--- src/rtl/divider_pkg.sv ---
// divider_pkg: shared op and FSM state encodings for the RV32M-style divider.
package divider_pkg;
    typedef enum logic [1:0] {
        OP_DIV  = 2'd0,
        OP_DIVU = 2'd1,
        OP_REM  = 2'd2,
        OP_REMU = 2'd3
    } div_op_t;

    typedef enum logic [1:0] {
        ST_IDLE = 2'd0,
        ST_BUSY = 2'd1,
        ST_DONE = 2'd2
    } div_state_t;

    // op[0]=0 selects the signed variants, op[1]=1 selects remainder
    function automatic logic op_is_signed(input logic [1:0] op);
        return ~op[0];
    endfunction

    function automatic logic op_is_rem(input logic [1:0] op);
        return op[1];
    endfunction
endpackage

--- src/rtl/divider_if.sv ---
// divider_if: request/response handshake bundle between a requester and the divider.
interface divider_if #(parameter int WIDTH = 32);
    logic             in_valid;
    logic             in_ready;
    logic [1:0]       op;
    logic [WIDTH-1:0] operand_a;
    logic [WIDTH-1:0] operand_b;
    logic             out_valid;
    logic             out_ready;
    logic [WIDTH-1:0] result;

    modport master (
        output in_valid, op, operand_a, operand_b, out_ready,
        input  in_ready, out_valid, result
    );

    modport slave (
        input  in_valid, op, operand_a, operand_b, out_ready,
        output in_ready, out_valid, result
    );
endinterface

--- src/rtl/divider_div_step.sv ---
// div_step: one restoring shift-subtract step on unsigned magnitudes.
module div_step #(
    parameter int WIDTH = 32
) (
    input  logic [WIDTH-1:0] i_rem,
    input  logic             i_bit,
    input  logic [WIDTH-1:0] i_divisor,
    output logic [WIDTH-1:0] o_rem,
    output logic             o_qbit
);
    logic [WIDTH:0] w_part;
    logic [WIDTH:0] w_diff;

    assign w_part = {i_rem, i_bit};
    assign w_diff = w_part - {1'b0, i_divisor};
    // the top bit of the widened difference is the borrow of the trial subtract
    assign o_qbit = ~w_diff[WIDTH];
    assign o_rem  = o_qbit ? w_diff[WIDTH-1:0] : w_part[WIDTH-1:0];
endmodule

--- src/rtl/divider.sv ---
// divider: multi-cycle restoring divider for DIV/DIVU/REM/REMU, one quotient bit per cycle.
// Define DIVIDER_EARLY_OUT_EN to finish divide-by-zero and signed-overflow one cycle after acceptance.
module divider
    import divider_pkg::*;
#(
    parameter int WIDTH = 32
) (
    input  logic     clock,
    input  logic     reset,
    divider_if.slave bus
);
    localparam int CW = $clog2(WIDTH + 1);

    div_state_t       r_state;
    logic [CW-1:0]    r_cnt;
    logic [WIDTH-1:0] r_a;
    logic [WIDTH-1:0] r_rem;
    logic [WIDTH-1:0] r_quo;
    logic [WIDTH-1:0] r_dvs;
    logic [WIDTH-1:0] r_result;
    logic             r_rem_op;
    logic             r_neg_q;
    logic             r_neg_r;
    logic             r_dz;
    logic             r_ovf;

    logic             w_accept;
    logic             w_signed;
    logic             w_a_neg;
    logic             w_b_neg;
    logic             w_dz;
    logic             w_ovf;
    logic             w_early;
    logic [WIDTH-1:0] w_a_mag;
    logic [WIDTH-1:0] w_b_mag;
    logic [WIDTH-1:0] w_step_rem;
    logic             w_step_bit;
    logic [WIDTH-1:0] w_q;
    logic [WIDTH-1:0] w_r;
    logic [WIDTH-1:0] w_final;

    assign bus.in_ready  = (r_state == ST_IDLE);
    assign bus.out_valid = (r_state == ST_DONE);
    assign bus.result    = r_result;

    assign w_accept = bus.in_valid && (r_state == ST_IDLE);
    assign w_signed = op_is_signed(bus.op);
    assign w_a_neg  = w_signed & bus.operand_a[WIDTH-1];
    assign w_b_neg  = w_signed & bus.operand_b[WIDTH-1];
    assign w_a_mag  = w_a_neg ? -bus.operand_a : bus.operand_a;
    assign w_b_mag  = w_b_neg ? -bus.operand_b : bus.operand_b;
    assign w_dz     = (bus.operand_b == '0);
    assign w_ovf    = w_signed && (bus.operand_a == {1'b1, {(WIDTH-1){1'b0}}}) && (bus.operand_b == '1);

`ifdef DIVIDER_EARLY_OUT_EN
    assign w_early = w_dz | w_ovf;
`else
    assign w_early = 1'b0;
`endif

    div_step #(.WIDTH(WIDTH)) u_step (
        .i_rem     (r_rem),
        .i_bit     (r_quo[WIDTH-1]),
        .i_divisor (r_dvs),
        .o_rem     (w_step_rem),
        .o_qbit    (w_step_bit)
    );

    // special cases override the magnitude datapath so early-out needs no iterations
    assign w_q     = r_neg_q ? -r_quo : r_quo;
    assign w_r     = r_neg_r ? -r_rem : r_rem;
    assign w_final = r_dz  ? (r_rem_op ? r_a : '1) :
                     r_ovf ? (r_rem_op ? '0 : r_a) :
                     r_rem_op ? w_r : w_q;

    always_ff @(posedge clock or negedge reset) begin
        if (!reset) begin
            r_state  <= ST_IDLE;
            r_cnt    <= '0;
            r_a      <= '0;
            r_rem    <= '0;
            r_quo    <= '0;
            r_dvs    <= '0;
            r_result <= '0;
            r_rem_op <= 1'b0;
            r_neg_q  <= 1'b0;
            r_neg_r  <= 1'b0;
            r_dz     <= 1'b0;
            r_ovf    <= 1'b0;
        end else if (r_state == ST_IDLE) begin
            if (w_accept) begin
                r_state  <= ST_BUSY;
                r_cnt    <= w_early ? '0 : CW'(WIDTH);
                r_a      <= bus.operand_a;
                r_rem    <= '0;
                r_quo    <= w_a_mag;
                r_dvs    <= w_b_mag;
                r_rem_op <= op_is_rem(bus.op);
                r_neg_q  <= w_a_neg ^ w_b_neg;
                r_neg_r  <= w_a_neg;
                r_dz     <= w_dz;
                r_ovf    <= w_ovf;
            end
        end else if (r_state == ST_BUSY) begin
            if (r_cnt != '0) begin
                r_cnt <= r_cnt - CW'(1);
                r_rem <= w_step_rem;
                r_quo <= {r_quo[WIDTH-2:0], w_step_bit};
            end else begin
                r_state  <= ST_DONE;
                r_result <= w_final;
            end
        end else if (bus.out_ready) begin
            r_state  <= ST_IDLE;
            r_result <= '0;
        end
    end
endmodule

--- src/flat_wrapper.sv ---
// flat-port wrapper written by rule: the top's interface ports become plain ports
module divider_flat import divider_pkg::*;
#(
    parameter int WIDTH = 32
)
  (clock, reset, bus_in_valid, bus_op, bus_operand_a, bus_operand_b, bus_out_ready, bus_in_ready, bus_out_valid, bus_result);
  divider_if #(.WIDTH(WIDTH)) bus_i ();
  input  logic clock;
  input  logic reset;
  input wire logic [$bits(bus_i.in_valid)-1:0] bus_in_valid;
  input wire logic [$bits(bus_i.op)-1:0] bus_op;
  input wire logic [$bits(bus_i.operand_a)-1:0] bus_operand_a;
  input wire logic [$bits(bus_i.operand_b)-1:0] bus_operand_b;
  input wire logic [$bits(bus_i.out_ready)-1:0] bus_out_ready;
  output wire logic [$bits(bus_i.in_ready)-1:0] bus_in_ready;
  output wire logic [$bits(bus_i.out_valid)-1:0] bus_out_valid;
  output wire logic [$bits(bus_i.result)-1:0] bus_result;
  assign bus_i.in_valid = bus_in_valid;
  assign bus_i.op = bus_op;
  assign bus_i.operand_a = bus_operand_a;
  assign bus_i.operand_b = bus_operand_b;
  assign bus_i.out_ready = bus_out_ready;
  assign bus_in_ready = bus_i.in_ready;
  assign bus_out_valid = bus_i.out_valid;
  assign bus_result = bus_i.result;
  divider #(.WIDTH(WIDTH)) u_core (.clock(clock), .reset(reset), .bus(bus_i));
endmodule
--- config.mk ---
export PLATFORM = ihp-sg13g2
export DESIGN_NAME = divider_flat
export DESIGN_NICKNAME = d
export VERILOG_FILES = /design/src/rtl/divider_pkg.sv /design/src/rtl/divider_if.sv /design/src/rtl/divider_div_step.sv /design/src/rtl/divider.sv /design/src/flat_wrapper.sv
export SDC_FILE = /design/constraint.sdc
export NUM_CORES = 1
export LEC_CHECK = 0
export BUFFER_PORTS_ARGS = -buffer_cell sg13g2_buf_2
export CAP_MARGIN = 20
export CELL_PAD_IN_SITES_DETAIL_PLACEMENT = 1
export CELL_PAD_IN_SITES_GLOBAL_PLACEMENT = 1
export CORE_UTILIZATION = 53
export DETAILED_ROUTE_END_ITERATION = 12
export PLACE_DENSITY = 0.95
export SLEW_MARGIN = 15
export SYNTH_ARGS = -nofsm -noshare
export SYNTH_HDL_FRONTEND = slang
export SYNTH_HIERARCHICAL = 1
export SYNTH_SLANG_ARGS = --single-unit
export TNS_END_PERCENT = 100
--- constraint.sdc ---
create_clock -name clock -period 4.3 [get_ports clock]
set_clock_uncertainty 0.2 [all_clocks]
set_input_delay 0.215 -clock clock [delete_from_list [all_inputs] [get_ports clock]]
set_output_delay 0.215 -clock clock [all_outputs]
set_load 0.02 [all_outputs]
==> impl_metrics.yaml, run 1 <==
outcome:
  violations: "fanout limit"
  status: "finished, violations left"
yosys:
  ys_ff_latch: 173
  yosys.area.top_type_share_pct: 29.48
  synth_area_per_cell_um2: 12.84
  synthTopCellsByArea: "dfrbpq_1 (29%), o21ai_1 (8.6%), nand2_1 (6.3%)"
  ys_seq_area_share_pct: 29.48
  yosys.area.top_type: "dfrbpq_1"
  ys_types: 40
  syn_inst: 2239
  synth_nets: 2309
  ys.flop_type: "dfrbpq_1"
  yosysWarningCount: 5
  syn_area_um2: 28750
global_routing:
  antenna_found_initial: 0
  grt_max_degree: 17
  grtUsageTotal_pct: 20.59
  grt_pass1_wl_um: 169400
  gr-total-overflow: 0
  first_global_vias: 20489
setup_path:
  crit_path_max_fanout: 8
  cp-startpoint: "u_core/r_dvs[0]"
  reg2reg_from: "u_core/r_dvs[0]"
  cp.arrival_ns: 3.86
  reg2reg_depth: 17
  required_ns: 4.36
  crit_path_start_kind: "register"
  cpPeakStageDelay_ns: 0.35
  end_kind: "register"
  crit_buf_inv: 3
  crit_type: "register to register"
  crit_slowest_cell: "or4_1"
  cp_top_family: "compound AO/OA/AOI/OAI gates"
  crit_chain: "nor2b_2, a221oi_1, a22oi_1, a221oi_1, or4_1, a21o_2, a221oi_1, or3_2, a21o_1, buf_1, buf_1, buf_1, a21oi_1, nor4_1, nand4_1, nand2_1, o21ai_1"
  worstSetupPathDepth: 17
finish:
  drive_gt1_share_pct: 7.001
  syn_to_final_growth_pct: 12.40
  design_area_um2: 32320
  finalNonFillerCells: 2514
  antennaDiodeCount: 0
  fill_cells: 3825
  nets: 2573
route:
  metal3_length_um: 45150
  wire_per_inst_um: 46.19
  first_iter_violations: 3096
  drt_wl_total_um: 116100
  avgViaCountPerCell: 8.844
  wl_metal4_um: 23480
  wl_metal2_um: 45920
  drt_first_pass_iters: 5
  num_vias: 22235
  final_antenna_net_count: 0
  drc: 0
die:
  die_h_um: 267.9
  core-area_um2: 53570
  num_io_pins: 104
  die_w_um: 267.9
  row_count: 61
  nWellTaps: 0
  dieArea_um2: 71780
  start_util_pct: 53.67
hold_path:
  min_path_cells: 2
  min_from: "u_core/bus.result[8]"
  hold_class: "register to register"
placed_design:
  gp_congestion: 0.5509
  dp_cells: 2379
  portBuffers: 103
  placed_area_um2: 29550
  hpwl_um: 69570
timing:
  slew-limit-headroom_pct: 62.53
  rsz0062_at_grt: "no"
  max_freq_mhz: 263.1
  holdWs_ns: 0.09418
  slew_viol_final: 0
  timing.final.hold_violations: 0
  tns_ns: 0
  worst_slew_pin_slew_ns: 0.9396
  drv_fanout: 1
  setup_viol: 0
  period_minus_slack_ns: 3.801
  fin_crit_sh_pct: 88.39
clock_network:
  cts_resized: 0
  clk_latency_ns: 0.39
  clk_path_buf_depth: 3
  htreeDepth: 5
  root_buffer: "buf_8"
  clock_sinks: 173
  numCtsBuffers: 49
  cts_tree: "built"
  clkTransAtPathRegs_ns: 0.03
power_and_ir_drop:
  pwr_density_cell_nw_per_um2: 413.2
  power.leakage_nw: 1194
  vdd_ir_drop_max_v: 0.007304
  p_total_mw: 13.35
run:
  drv_cap: 0
logic make-up (layout without fill, tap and decap cells):
family,after synthesis,after routing,share of synthesized area (%)
compound gates,559,559,19.44
xor+xnor,123,123,6.210
buf+inv,323,598,9.000
flops,173,173,29.48
mux,67,67,4.298
simple gates,994,994,31.57
state kept, by name (all words and copies together), names as in the netlist:
| name | flops |
|---|---|
| u_core/bus.result | 32 |
| u_core/r_a | 32 |
| u_core/r_cnt | 6 |
| u_core/r_dvs | 32 |
| u_core/r_dz | 1 |
| u_core/r_neg_q | 1 |
| u_core/r_neg_r | 1 |
| u_core/r_ovf | 1 |
| u_core/r_quo | 32 |
| u_core/r_rem | 32 |
| u_core/r_rem_op | 1 |
| u_core/r_state | 2 |
worst min-delay path, cell delays in order (launching register included):
cell	delay [ns]
dfrbpq_1	0.18
nand3_1	0.04
o21ai_1	0.04
through the flow:
stage	utilization [%]	setup WS, ns
finish	60.33	0.4992
global route	60.33	0.4058
CTS	60.33	0.8715
detailed placement	55.16	0.9007
global placement	55.16	1.106
floorplan	-	1.717
synth_stat cells, types with 22 or more instances:
library cell and instances:
o21ai_1 272, nand2_1 251, buf_1 184, dfrbpq_1 173
a21oi_1 153, nor2_1 153, nand3_1 95, nor3_1 91
inv_1 89, nand4_1 82, nor4_1 74, xnor2_1 69
mux2_1 66, a221oi_1 54, xor2_1 54, nand2b_1 52
a21o_1 40, a22oi_1 38, nor2b_1 38, and2_1 28
or2_1 27, or4_1 26, and3_1 22
per-layer routing:
layer,track usage (%),vias up,share of wire (%)
Metal4,6.363,200,20
Metal3,28.42,3006,39
Metal5,0.2623,-,1.4
Metal1,-,8595,-
Metal2,50.36,10434,40
layout make-up:
cell class / count / area (µm²) / share of cell area (%)
inverters: 94 / 520.7 / 1.611
repair buffers: 442 / 4057 / 12.55
clock inverters: 13 / 70.76 / 0.2190
clock buffers: 49 / 1504 / 4.654
multi-input cells: 1743 / 17690 / 54.74
flip-flops and latches: 173 / 8475 / 26.23
power by group:
part | total (mW) | switching [mW] | internal [mW]
registers | 4.09 | 0.794 | 3.29
logic | 7.47 | 5.01 | 2.47
clock network | 1.79 | 0.675 | 1.12
layout by cell type, fill, tap and decap left out, types with 6 or more instances in the layout:
cell           Yosys  routed
nor3_2             6       6
buf_1            184     266
nor2b_1           38      38
or2_1             27      27
xnor2_1           69      69
xor2_1            54      54
nand2b_1          52      52
or3_1             11      11
a21o_1            40      40
nand3_1           95      95
nor3_1            91      91
nand3b_1          12      12
nand4_1           82      82
dfrbpq_1         173     173
nor4_1            74      74
a21oi_1          153     153
o21ai_1          272     272
a221oi_1          54      54
a22oi_1           38      38
buf_16             0      16
buf_2             19     103
inv_1             89     102
nand2_1          251     251
and2_1            28      28
and4_1            15      15
or4_1             26      26
and3_1            22      22
nor2_1           153     153
buf_8             20      33
dlygate4sd3_1      0      73
mux2_1            66      66
worst paths after layout:
check                                             to  slack (ns)
worst min register to register  u_core/bus.result[8]        0.09
worst min-delay path            u_core/bus.result[8]        0.09
max in group asynchronous           u_core/r_dvs[30]        2.52
worst max register to register       u_core/r_rem[1]        0.50
worst max-delay path                 u_core/r_rem[1]        0.50
min in group asynchronous           u_core/r_quo[20]        0.26
timing repair:
item,in CTS,in global routing
setup buffers,0,0
hold buffers,73,0
endpoints found under the hold margin,99,0
No activity file was read; power rests on OpenSTA's default activity.
==> inputs of run 2 (changes only) <==
CAP_MARGIN = unset   (was 20)
clock period = 4.4 ns   (was 4.3 ns; I/O delays follow)
==> impl_metrics.yaml, run 2 (synthesized netlist as in run 1, its figures left out) <==
timing:
  setup_viol: 0
  drv_fanout: 1
  slew-limit-headroom_pct: 72.53
  fin_crit_sh_pct: 89.19
  max_freq_mhz: 254.8
  worst_slew_pin_slew_ns: 0.6888
  tns_ns: 0
  timing.final.hold_violations: 0
  period_minus_slack_ns: 3.924
  rsz0062_at_grt: "no"
  slew_viol_final: 0
  layout_setup_ws_ns: 0.4758
finish:
  antennaDiodeCount: 0
  nets: 2577
  syn_to_final_growth_pct: 12.53
  fill_cells: 3825
  layout_common_cells: "o21ai_1 (272), buf_1 (269), nand2_1 (251), dfrbpq_1 (173)"
  layout_commonest_cell: "o21ai_1"
  drive_gt1_share_pct: 6.990
hold_path:
  hold_class: "register to register"
route:
  drc: 0
  first_iter_violations: 3269
  drt_wl_total_um: 118300
  drt_first_pass_iters: 7
  avgViaCountPerCell: 8.892
  num_vias: 22391
  final_antenna_net_count: 0
  wire_per_inst_um: 47.00
die:
  dieArea_um2: 71780
  nWellTaps: 0
  die_w_um: 267.9
  start_util_pct: 53.67
  core-area_um2: 53570
  num_io_pins: 104
  row_count: 61
  die_h_um: 267.9
setup_path:
  crit_slowest_cell: "or4_1"
  crit_type: "register to register"
  crit_chain: "nor2b_2, a221oi_1, a22oi_1, a221oi_1, or4_1, a21o_2, a221oi_1, or3_2, a21oi_2, nor2_2, buf_1, buf_1, buf_1, mux2_1, nand4_1, nand2_1, o21ai_1"
  cp_top_family: "compound AO/OA/AOI/OAI gates"
  required_ns: 4.47
  crit_buf_inv: 3
  end_kind: "register"
  cp.arrival_ns: 3.99
  crit_path_start_kind: "register"
  crit_path_max_fanout: 8
  cpPeakStageDelay_ns: 0.34
power_and_ir_drop:
  pwr_density_cell_nw_per_um2: 404.7
  power.leakage_nw: 1192
  vdd_ir_drop_max_v: 0.008291
clock_network:
  clock_sinks: 173
  numCtsBuffers: 49
  clkTransAtPathRegs_ns: 0.04
  cts_tree: "built"
  root_buffer: "buf_8"
  htreeDepth: 5
  postCtsSetupBuffers: 0
  clk_path_buf_depth: 3
  clk_latency_ns: 0.40
placed_design:
  gp_congestion: 0.5359
  dp_slack_ns: 0.8884
  portBuffers: 103
  hpwl_um: 70740
global_routing:
  grt_pass1_wl_um: 172900
  first_global_vias: 20626
  grtUsageTotal_pct: 21.14
  gr-total-overflow: 0
  antenna_found_initial: 0
  grt_max_degree: 17
outcome:
  violations: "fanout limit"
  status: "finished, violations left"
run:
  drv_cap: 0
## run 2: cell count changes in the layout (fill, tap and decap cells not counted)
cell / delta
buf_1: +3
dlygate4sd3_1: +1
## run 2: layout make-up
class	instances	area [µm²]	share of cell area [%]
repair buffers	446	4095	12.66
clock inverters	13	70.76	0.2187
clock buffers	49	1504	4.649
multi-input cells	1743	17690	54.67
inverters	94	520.7	1.609
flip-flops and latches	173	8475	26.19
## run 2: routing by layer
metal | GRT usage, % | share of wire [%] | wire (µm)
Metal3 | 28.63 | 38 | 45280
Metal5 | 0.7201 | 2.0 | 2407
Metal4 | 7.617 | 21 | 24670
Metal2 | 50.76 | 39 | 46000
## run 2: stage by stage
step / std cells / hold WS, ns / cell area, µm² / utilization, % / power [mW]
CTS: 2518 / 0.09688 / 32350 / 60.40 / 12.30
floorplan: 2239 / 0.06031 / 28750 / - / 8.320
finish: 2518 / 0.08943 / 32350 / 60.40 / 13.09
detailed placement: 2382 / 0.08812 / 29570 / 55.20 / 10.20
global route: 2518 / 0.08327 / 32350 / 60.40 / 13.50
global placement: 2382 / 0.08358 / 29570 / 55.20 / 9.767
## run 2: final timing paths
check,from,end,slack (ns),cells after the start
max in group asynchronous,reset,u_core/r_a[19],2.33,7
max reg2reg,u_core/r_dvs[0],u_core/r_rem[7],0.48,17
min reg2reg,u_core/bus.result[19],u_core/bus.result[19],0.09,2
min in group asynchronous,reset,u_core/r_a[9],0.43,3
min,u_core/bus.result[19],u_core/bus.result[19],0.09,2
max,u_core/r_dvs[0],u_core/r_rem[7],0.48,17
## run 2: timing repair
item                                   CTS  global route
endpoints found under the hold margin  102             0
gates resized for setup                  0             0
hold buffers                            74             0
## run 2: worst reg2reg max path: cells and delay by family, from the launching register on
kind | cells | stage delay, ns
AOI/OAI and AO/OA | 7 | 1.29
buffers and inverters | 3 | 0.77
DFF | 1 | 0.21
muxes | 1 | 0.17
and+or+nand+nor | 6 | 1.17
## run 2: power breakdown
group          internal, mW  switching, mW  total, mW
sequential             3.22          0.782       4.00
clock                  1.09          0.643       1.74
combinational          2.42           4.94       7.36
total                  6.72           6.37       13.1
==> inputs of run 3 (changes only) <==
CELL_PAD_IN_SITES_DETAIL_PLACEMENT = unset   (was 1)
CELL_PAD_IN_SITES_GLOBAL_PLACEMENT = unset   (was 1)
CORE_UTILIZATION = 68   (was 53)
==> impl_metrics.yaml, run 3 (synthesized netlist as in run 1, its figures left out) <==
finish:
  antennaDiodeCount: 0
  fill_cells: 1540
  drive_gt1_share_pct: 7.006
  layout_common_cells: "o21ai_1 (272), buf_1 (262), nand2_1 (251), dfrbpq_1 (173)"
  syn_to_final_growth_pct: 12.41
  layout_commonest_cell: "o21ai_1"
  nets: 2571
  design_area_um2: 32320
  finalNonFillerCells: 2512
setup_path:
  cp.arrival_ns: 3.47
  reg2reg_from: "u_core/r_dvs[0]"
  crit_slowest_cell: "or4_1"
  required_ns: 4.45
  crit_path_max_fanout: 8
  cpPeakStageDelay_ns: 0.32
  crit_type: "register to register"
  cp-startpoint: "u_core/r_dvs[0]"
  cp_top_family: "compound AO/OA/AOI/OAI gates"
  end_kind: "register"
  crit_chain: "nor2b_2, a221oi_1, a22oi_1, a221oi_1, or4_1, a21o_2, a221oi_1, or3_2, a21o_1, buf_1, buf_1, buf_1, a21oi_1, nor4_1, nand4_1, nand3_1, o21ai_1"
  crit_path_start_kind: "register"
  crit_buf_inv: 3
die:
  die_w_um: 240.6
  num_io_pins: 104
  die_h_um: 240.6
  start_util_pct: 68.72
  row_count: 54
  dieArea_um2: 57900
  nWellTaps: 0
  core-area_um2: 41840
placed_design:
  hpwl_um: 58200
  portBuffers: 103
  placed_area_um2: 29520
  gp_congestion: 0.5715
  dp_cells: 2375
timing:
  max_freq_mhz: 292.0
  fin_crit_sh_pct: 77.83
  drv_fanout: 1
  setup_viol: 0
  slew-limit-headroom_pct: 68.65
  slew_viol_final: 0
  tns_ns: 0
  timing.final.hold_violations: 0
  rsz0062_at_grt: "no"
  period_minus_slack_ns: 3.424
  worst_slew_pin_slew_ns: 0.7861
global_routing:
  grt_pass1_wl_um: 135200
  antenna_found_initial: 0
  grt_max_degree: 17
  gr-total-overflow: 0
  grtUsageTotal_pct: 19.81
  first_global_vias: 18754
power_and_ir_drop:
  pwr-share-seq_pct: 31.6
  vdd_ir_drop_max_v: 0.007495
  swShare_pct: 44.90
  clkPwrFrac_pct: 13.8
  p_int_mw: 6.707
  pwr-share-comb_pct: 54.5
  power.switching_mw: 5.466
  pwr_density_cell_nw_per_um2: 376.7
  power.leakage_nw: 870.5
clock_network:
  clk_latency_ns: 0.38
  clock_sinks: 173
  htreeDepth: 5
  cts_resized: 0
  cts_tree: "built"
  clk_path_buf_depth: 3
  clkTransAtPathRegs_ns: 0.03
  numCtsBuffers: 49
  root_buffer: "buf_8"
route:
  num_vias: 20837
  first_iter_violations: 3607
  wire_per_inst_um: 35.40
  drc: 0
  final_antenna_net_count: 0
  avgViaCountPerCell: 8.295
  drt_first_pass_iters: 7
  drt_wl_total_um: 88940
outcome:
  status: "finished, violations left"
  violations: "fanout limit"
hold_path:
  min_from: "u_core/bus.result[2]"
  hold_class: "register to register"
run:
  drv_cap: 0
run 3: changes by cell type in the layout (fill, tap and decap cells not counted):
cell / change
dlygate4sd3_1: +1
buf_1: -7
run 3: final timing paths:
| check | endpoint | slack (ns) | cells past startpoint |
|---|---|---|---|
| worst max register to register | u_core/r_rem[8] | 0.98 | 17 |
| max in group asynchronous | u_core/r_dvs[13] | 2.38 | 7 |
| worst min-delay path | u_core/bus.result[2] | 0.09 | 2 |
| worst min register to register | u_core/bus.result[2] | 0.09 | 2 |
| worst max-delay path | u_core/r_rem[8] | 0.98 | 17 |
| min in group asynchronous | u_core/bus.result[15] | 0.32 | 2 |
run 3: stage by stage:
stage	worst slack (ns)	util, %	hold WS (ns)	power (mW)
finish	0.9756	77.25	0.08702	12.17
global route	0.7368	77.25	0.1046	12.70
CTS	1.089	77.25	0.09251	11.68
detailed placement	1.145	70.56	0.08398	9.808
global placement	1.306	70.56	0.07830	9.500
floorplan	1.817	-	0.06031	8.320
run 3: power groups by stage:
stage                     combinational [mW]  sequential [mW]  clock [mW]
after floorplan                         4.73             3.59           0
after global placement                  5.73             3.77           0
after detailed placement                6.01             3.80           0
after CTS                               6.24             3.80        1.65
after global routing                    7.06             3.90        1.74
final                                   6.64             3.85        1.68
run 3: layout make-up:
type                       instances  area [µm²]  share of cell area, %
clock buffer                      49        1504                  4.654
timing repair buffer             440        4061                  12.56
sequential                       173        8475                  26.22
clock inverter                    13       70.76                 0.2189
inverter                          94       520.7                  1.611
multi-input combinational       1743       17690                  54.73
run 3: repair_timing:
item | in CTS | in global routing
endpoints found under the hold margin | 101 | 0
hold buffers | 75 | 0
setup buffers | 0 | 0
run 3: per-layer routing:
metal,GRT usage [%],routed length (µm),part of all wire [%],vias up
Metal1,-,-,-,8589
Metal2,48.03,34730,39,9329
Metal3,27.54,35070,39,2718
Metal4,6.398,17970,20,201
Metal5,0.1801,1172,1.3,-
run 3: worst reg2reg max path, stage delays in order, from the launching register on:
cell and delay [ns]:
dfrbpq_1 0.20, nor2b_2 0.22, a221oi_1 0.14, a22oi_1 0.21, a221oi_1 0.17, or4_1 0.32
a21o_2 0.18, a221oi_1 0.21, or3_2 0.18, a21o_1 0.16, buf_1 0.20, buf_1 0.16
buf_1 0.19, a21oi_1 0.10, nor4_1 0.18, nand4_1 0.15, nand3_1 0.07, o21ai_1 0.05
